--- src/rtl/fc_engine.sv ---
// Fully-connected layer engine: LANES signed MACs per cycle, one output neuron per pass.
// Define FC_RELU_EN to clamp negative saturated results to zero before they are written.
module fc_engine #(
  parameter int DATA_WIDTH     = 8,
  parameter int WEIGHT_WIDTH   = 4,
  parameter int LANES          = 20,
  parameter int IN_NUM         = 800,
  parameter int OUT_NUM        = 500,
  parameter int ACC_WIDTH      = 32,
  parameter int OUT_SHIFT      = 4,
  parameter int IN_ADDR_WIDTH  = 10,
  parameter int W_ADDR_WIDTH   = 15,
  parameter int OUT_ADDR_WIDTH = 10
) (
  input  logic                            clk,
  input  logic                            srst,
  input  logic                            fc_start,
  input  logic                            mem_sel,
  output logic                            busy,
  output logic                            fc_done,
  input  logic [LANES*DATA_WIDTH-1:0]     sram_rdata_c,
  input  logic [LANES*DATA_WIDTH-1:0]     sram_rdata_d,
  output logic [IN_ADDR_WIDTH-1:0]        sram_raddr_in,
  input  logic [LANES*WEIGHT_WIDTH-1:0]   sram_rdata_weight,
  output logic [W_ADDR_WIDTH-1:0]         sram_raddr_weight,
  output logic                            sram_write_enable_out,
  output logic [OUT_ADDR_WIDTH-1:0]       sram_waddr_out,
  output logic [DATA_WIDTH-1:0]           sram_wdata_out
);

  localparam int CHUNKS = IN_NUM / LANES;
  localparam int KW     = (CHUNKS > 1) ? $clog2(CHUNKS) : 1;
  localparam int NW     = (OUT_NUM > 1) ? $clog2(OUT_NUM) : 1;
  localparam int PW     = DATA_WIDTH + WEIGHT_WIDTH;
  localparam logic signed [ACC_WIDTH-1:0] SAT_MAX = ACC_WIDTH'(2 ** (DATA_WIDTH - 1) - 1);
  localparam logic signed [ACC_WIDTH-1:0] SAT_MIN = ~SAT_MAX;

  typedef enum logic [2:0] {S_IDLE, S_RUN, S_DRAIN, S_WRITE, S_DONE} state_t;

  state_t                         state;
  logic [KW-1:0]                  chunk_idx;
  logic [NW-1:0]                  neuron_idx;
  logic [W_ADDR_WIDTH-1:0]        wbase;
  logic                           sel_q;
  logic                           vld_p0;
  logic signed [ACC_WIDTH-1:0]    acc_p1;
  logic signed [ACC_WIDTH-1:0]    psum_p0;
  logic [LANES*DATA_WIDTH-1:0]    src_word;
  logic [KW-1:0]                  chunk_nxt;

  function automatic logic signed [PW-1:0] lane_prod(
    input logic signed [DATA_WIDTH-1:0]   a,
    input logic signed [WEIGHT_WIDTH-1:0] b
  );
    return a * b;
  endfunction

  function automatic logic signed [DATA_WIDTH-1:0] sat_shift(
    input logic signed [ACC_WIDTH-1:0] a
  );
    logic signed [ACC_WIDTH-1:0] s;
    s = a >>> OUT_SHIFT;
    if (s > SAT_MAX) return SAT_MAX[DATA_WIDTH-1:0];
    if (s < SAT_MIN) return SAT_MIN[DATA_WIDTH-1:0];
    return s[DATA_WIDTH-1:0];
  endfunction

  function automatic logic signed [DATA_WIDTH-1:0] out_fn(
    input logic signed [DATA_WIDTH-1:0] v
  );
`ifdef FC_RELU_EN
    return v[DATA_WIDTH-1] ? '0 : v;
`else
    return v;
`endif
  endfunction

  assign src_word  = sel_q ? sram_rdata_d : sram_rdata_c;
  assign chunk_nxt = chunk_idx + KW'(1);

  // Stage p0: SRAM words arriving this cycle reduced to one full-precision lane sum
  always_comb begin
    psum_p0 = '0;
    for (int i = 0; i < LANES; i++) begin
      psum_p0 = psum_p0 + ACC_WIDTH'(lane_prod(src_word[i*DATA_WIDTH +: DATA_WIDTH],
                                               sram_rdata_weight[i*WEIGHT_WIDTH +: WEIGHT_WIDTH]));
    end
  end

  // Stage p1: accumulator plus the control FSM; outputs are registered alongside state
  always_ff @(posedge clk or posedge srst) begin
    if (srst) begin
      state                 <= S_IDLE;
      chunk_idx             <= '0;
      neuron_idx            <= '0;
      wbase                 <= '0;
      sel_q                 <= 1'b0;
      vld_p0                <= 1'b0;
      acc_p1                <= '0;
      busy                  <= 1'b0;
      fc_done               <= 1'b0;
      sram_raddr_in         <= '0;
      sram_raddr_weight     <= '0;
      sram_write_enable_out <= 1'b0;
      sram_waddr_out        <= '0;
      sram_wdata_out        <= '0;
    end else begin
      sram_write_enable_out <= 1'b0;
      sram_waddr_out        <= '0;
      sram_wdata_out        <= '0;
      sram_raddr_in         <= '0;
      sram_raddr_weight     <= '0;
      fc_done               <= 1'b0;
      vld_p0                <= (state == S_RUN);
      if (vld_p0) acc_p1 <= acc_p1 + psum_p0;
      case (state)
        S_IDLE: begin
          if (fc_start) begin
            sel_q      <= mem_sel;
            chunk_idx  <= '0;
            neuron_idx <= '0;
            wbase      <= '0;
            acc_p1     <= '0;
            busy       <= 1'b1;
            state      <= S_RUN;
          end
        end
        S_RUN: begin
          if (chunk_idx == KW'(CHUNKS - 1)) begin
            state <= S_DRAIN;
          end else begin
            chunk_idx         <= chunk_nxt;
            sram_raddr_in     <= IN_ADDR_WIDTH'(chunk_nxt);
            sram_raddr_weight <= wbase + W_ADDR_WIDTH'(chunk_nxt);
          end
        end
        S_DRAIN: begin
          // Last chunk lands this cycle, so the written value folds it in directly
          sram_write_enable_out <= 1'b1;
          sram_waddr_out        <= OUT_ADDR_WIDTH'(neuron_idx);
          sram_wdata_out        <= out_fn(sat_shift(acc_p1 + psum_p0));
          state                 <= S_WRITE;
        end
        S_WRITE: begin
          acc_p1    <= '0;
          chunk_idx <= '0;
          if (neuron_idx == NW'(OUT_NUM - 1)) begin
            fc_done <= 1'b1;
            state   <= S_DONE;
          end else begin
            neuron_idx        <= neuron_idx + NW'(1);
            wbase             <= wbase + W_ADDR_WIDTH'(CHUNKS);
            sram_raddr_weight <= wbase + W_ADDR_WIDTH'(CHUNKS);
            state             <= S_RUN;
          end
        end
        S_DONE: begin
          busy  <= 1'b0;
          state <= S_IDLE;
        end
        default: state <= S_IDLE;
      endcase
    end
  end

endmodule

--- config.mk ---
export PLATFORM = asap7
export DESIGN_NAME = fc_engine
export DESIGN_NICKNAME = d
export VERILOG_FILES = /design/src/rtl/fc_engine.sv
export SDC_FILE = /design/constraint.sdc
export NUM_CORES = 2
export LEC_CHECK = 0
export ABC_CLOCK_PERIOD_IN_PS = 1890
export BUFFER_PORTS_ARGS = -buffer_cell BUFx2_ASAP7_75t_R
export CAP_MARGIN = 20
export CORE_ASPECT_RATIO = 1.4
export CORE_UTILIZATION = 24
export CORNER = TC
export DETAILED_ROUTE_END_ITERATION = 12
export GPL_TIMING_DRIVEN = 0
export HOLD_SLACK_MARGIN = 8.0
export PLACE_DENSITY_LB_ADDON = 0.3
export SLEW_MARGIN = 20
export SYNTH_ARGS = -nofsm -noshare
export SYNTH_HDL_FRONTEND = slang
export SYNTH_SLANG_ARGS = --single-unit
export TNS_END_PERCENT = 50
--- constraint.sdc ---
# times in ps, capacitances in fF
create_clock -name clk -period 1890 [get_ports clk]
set_input_delay 283.5 -clock clk [delete_from_list [all_inputs] [get_ports clk]]
set_output_delay 283.5 -clock clk [all_outputs]
set_load 5 [all_outputs]
==> impl_metrics.tcl <==
set metrics [dict create \
    synthArstFlopShare 1.000 \
    fin_crit_sh 0.9535 \
    dp_hpwl_um 16950 \
    tightest_slew_ps 191.0 \
    hold_path_depth 1 \
    synthTopCellsByArea "FAx1 31%, INVx1 11%, XNOR2x2 10%" \
    yosysTopAreaCellShare 0.3062 \
    yosys.cell_types.count 46 \
    report.final.setup_viol 0 \
    start_util 0.2414 \
    die_w_um 42.11 \
    die_area_sq_um 2449 \
    hold_violations 0 \
    grt_pass1_wl_um 26240 \
    drt_iter0_markers 838 \
    synth.most_common_cell "INVx1" \
    hp-start "neuron_idx[8]" \
    final_util 0.2664 \
    grtUsageTotal 0.09133 \
    grt_setup_unrepaired "no" \
    critical_path_class "primary input to register" \
    syn_to_final_growth_pct 10.35 \
    stdcell_area_sq_um 596.5 \
    clock-sinks 105 \
    worst_clock_skew_ps 9.288 \
    drtAntennaViolNets 0 \
    hold_path_end "sram_waddr_out[8]" \
    critPathLaunchType "primary input" \
    cts-root-buf "BUFx16f" \
    startpoint "sram_rdata_c[7]" \
    hold_path_class "register to register" \
    finalWirelength_um 18540 \
    synth_ff_type "DFFASRHQNx1" \
    tritoncts "done" \
    ys_ff_latch 105 \
    arrival_ps 1832 \
    wl_m2_um 5641 \
    hold_buffers 0 \
    ys_warn_count 1 \
    syn_area_per_cell_sq_um 0.1100 \
    vias 40230 \
    endpoint_kind "register" \
    fin_tns_setup_ps 0 \
    critPathSlowestCell "FAx1" \
    antenna_cells 0 \
    crit_path_max_fanout 20 \
    core.rowCount 207 \
    wl_per_cell_um 3.107 \
    hold_slack_ps 66.92 \
    ff2ff_setup_slack_ps 93 \
    wl_m4_um 1305 \
    placement.io_buffers 412 \
    timing.rr.end "sram_wdata_out[5]" \
    drive_above_1_share 0.3594 \
    grt_max_degree 38 \
    worstPathRequired_ps 1920 \
    top_level_ports 450 \
    grt_pass1_vias 39650 \
    reg2reg_depth 40 \
    max_freq_ghz 0.5549 \
    synth_commonest_cells "1,407 x INVx1, 811 x FAx1, 576 x AND2x2" \
    htreeDepth 3 \
    r2r_start "sel_q" \
    cpMostUsedCell "FAx1" \
    overflow 0 \
    finalMaxSlewViolations 0 \
    cts_buffers 9 \
    nets 6661 \
    synth_top_area_cell "FAx1" \
    clock_latency_ps 57 \
    cp_slowest_stage_delay_ps 107 \
    die_h_um 58.15 \
    clk_path_buf_depth 2 \
    path_clk_slew_ps 15 \
    routabilityCongestion 0.6148 \
    status "finished, final reports clean" \
    core_area_sq_um 2239 \
    drc_errors 0 \
    dr_wl_m3_um 10740 \
    min_period_ps 1802 \
    placed_area_sq_um 592.0 \
    relSlewSlack 0.4033 \
    first_pass_iters 7 \
    vias_per_cell 6.740 \
    synthesis.area_sq_um 540.6 \
    drv_cap 0 \
    seq_area_frac_synth 0.07363 \
    synthCells 4913 \
]
## critical path, delay by kind of cell
| family | cells | cell delay [ps] |
|---|---|---|
| XOR/XNOR | 1 | 59 |
| adder cells (fa/ha/maj) | 9 | 705 |
| buffers and inverters | 8 | 186 |
| AO/OA/AOI/OAI | 7 | 208 |
| AND/OR/NAND/NOR | 10 | 373 |
## cells in the final DEF (no fill, tap or decap), drive strengths merged
cell       instances
NOR3               2
OA21              67
XOR2             111
AO211              5
TIEHI            105
AO221             15
BUF              577
OA31               2
FA               811
NOR2             151
OR3               50
MAJ               96
XNOR2            337
OAI21             60
AND5               8
CKINVDC            4
AND2             577
AOI22              3
OR2              114
OAI22             12
AO22               9
INV             1412
AO32              24
OA211             46
NAND2            295
OR5                4
AND3             105
AOI21             35
AOI221             2
AO21             250
NAND3              6
AND4              16
OA22               1
AO31               3
OR4               15
TIELO              6
AOI211            10
DFFASRHQN        105
## repair_timing
| item | in CTS | in global routing |
|---|---|---|
| setup buffers | 1 | 0 |
| gates cloned | 0 | 0 |
| pin swaps | 4 | 4 |
| endpoints found under the setup margin | 10 | 8 |
| gates resized for setup | 6 | 6 |
| hold endpoints to repair | 0 | 0 |
## logic make-up after synthesis
kind of cell	after synthesis	share of synthesized area
buffers and inverters	1564	0.1358
and+or+nand+nor	1343	0.2201
adders and majority gates	907	0.3295
AOI/OAI and AO/OA	544	0.1078
xor gates and xnor gates	448	0.1329
DFF	105	0.07363
other	2	0.0001618
## worst max path at each step
stage / slack (ps) / cells past startpoint / end
finish: 88 / 35 / sram_wdata_out[5]
global route: 2 / 41 / sram_wdata_out[4]
CTS: 28 / 41 / sram_wdata_out[4]
detailed placement: -137 / 44 / sram_wdata_out[4]
global placement: -141 / 44 / sram_wdata_out[4]
floorplan: 288 / 32 / sram_wdata_out[7]
## routing by layer
metal,part of all wire,global-route usage,vias up
M7,0.000054,0,-
M6,0,0,4
M5,0.046,0.02568,10
M4,0.070,0.02130,412
M3,0.58,0.2218,1996
M2,0.30,0.1679,24210
M1,-,-,13600
## final cells by class
cell class / instances / area (sq um)
clock inverter: 7 / 1.735
multi-input combinational: 3242 / 427.3
fill: 10850 / 1643
timing repair buffer: 419 / 31.64
inverter: 1409 / 61.75
clock buffer: 9 / 2.887
buffer: 149 / 11.47
tie: 111 / 4.855
sequential: 105 / 39.80
tap: 518 / 15.10
## state kept, by name, indices dropped and copies added, names as in the netlist
register	count
state	3
neuron_idx	9
sel_q	1
acc_p1	32
sram_wdata_out	8
wbase	12
sram_raddr_weight	15
sram_raddr_in	6
sram_waddr_out	9
vld_p0	1
sram_write_enable_out	1
chunk_idx	6
busy	1
fc_done	1
## per-stage QoR
step	worst slack [ps]	cells
finish	87.80	5969
global route	1.824	5969
CTS	27.63	5971
detailed placement	-136.5	5958
global placement	-141.2	5952
floorplan	288.2	5022
Power is not shown: default switching activity piles up to over one toggle a cycle in this logic, so the estimate is an artifact.
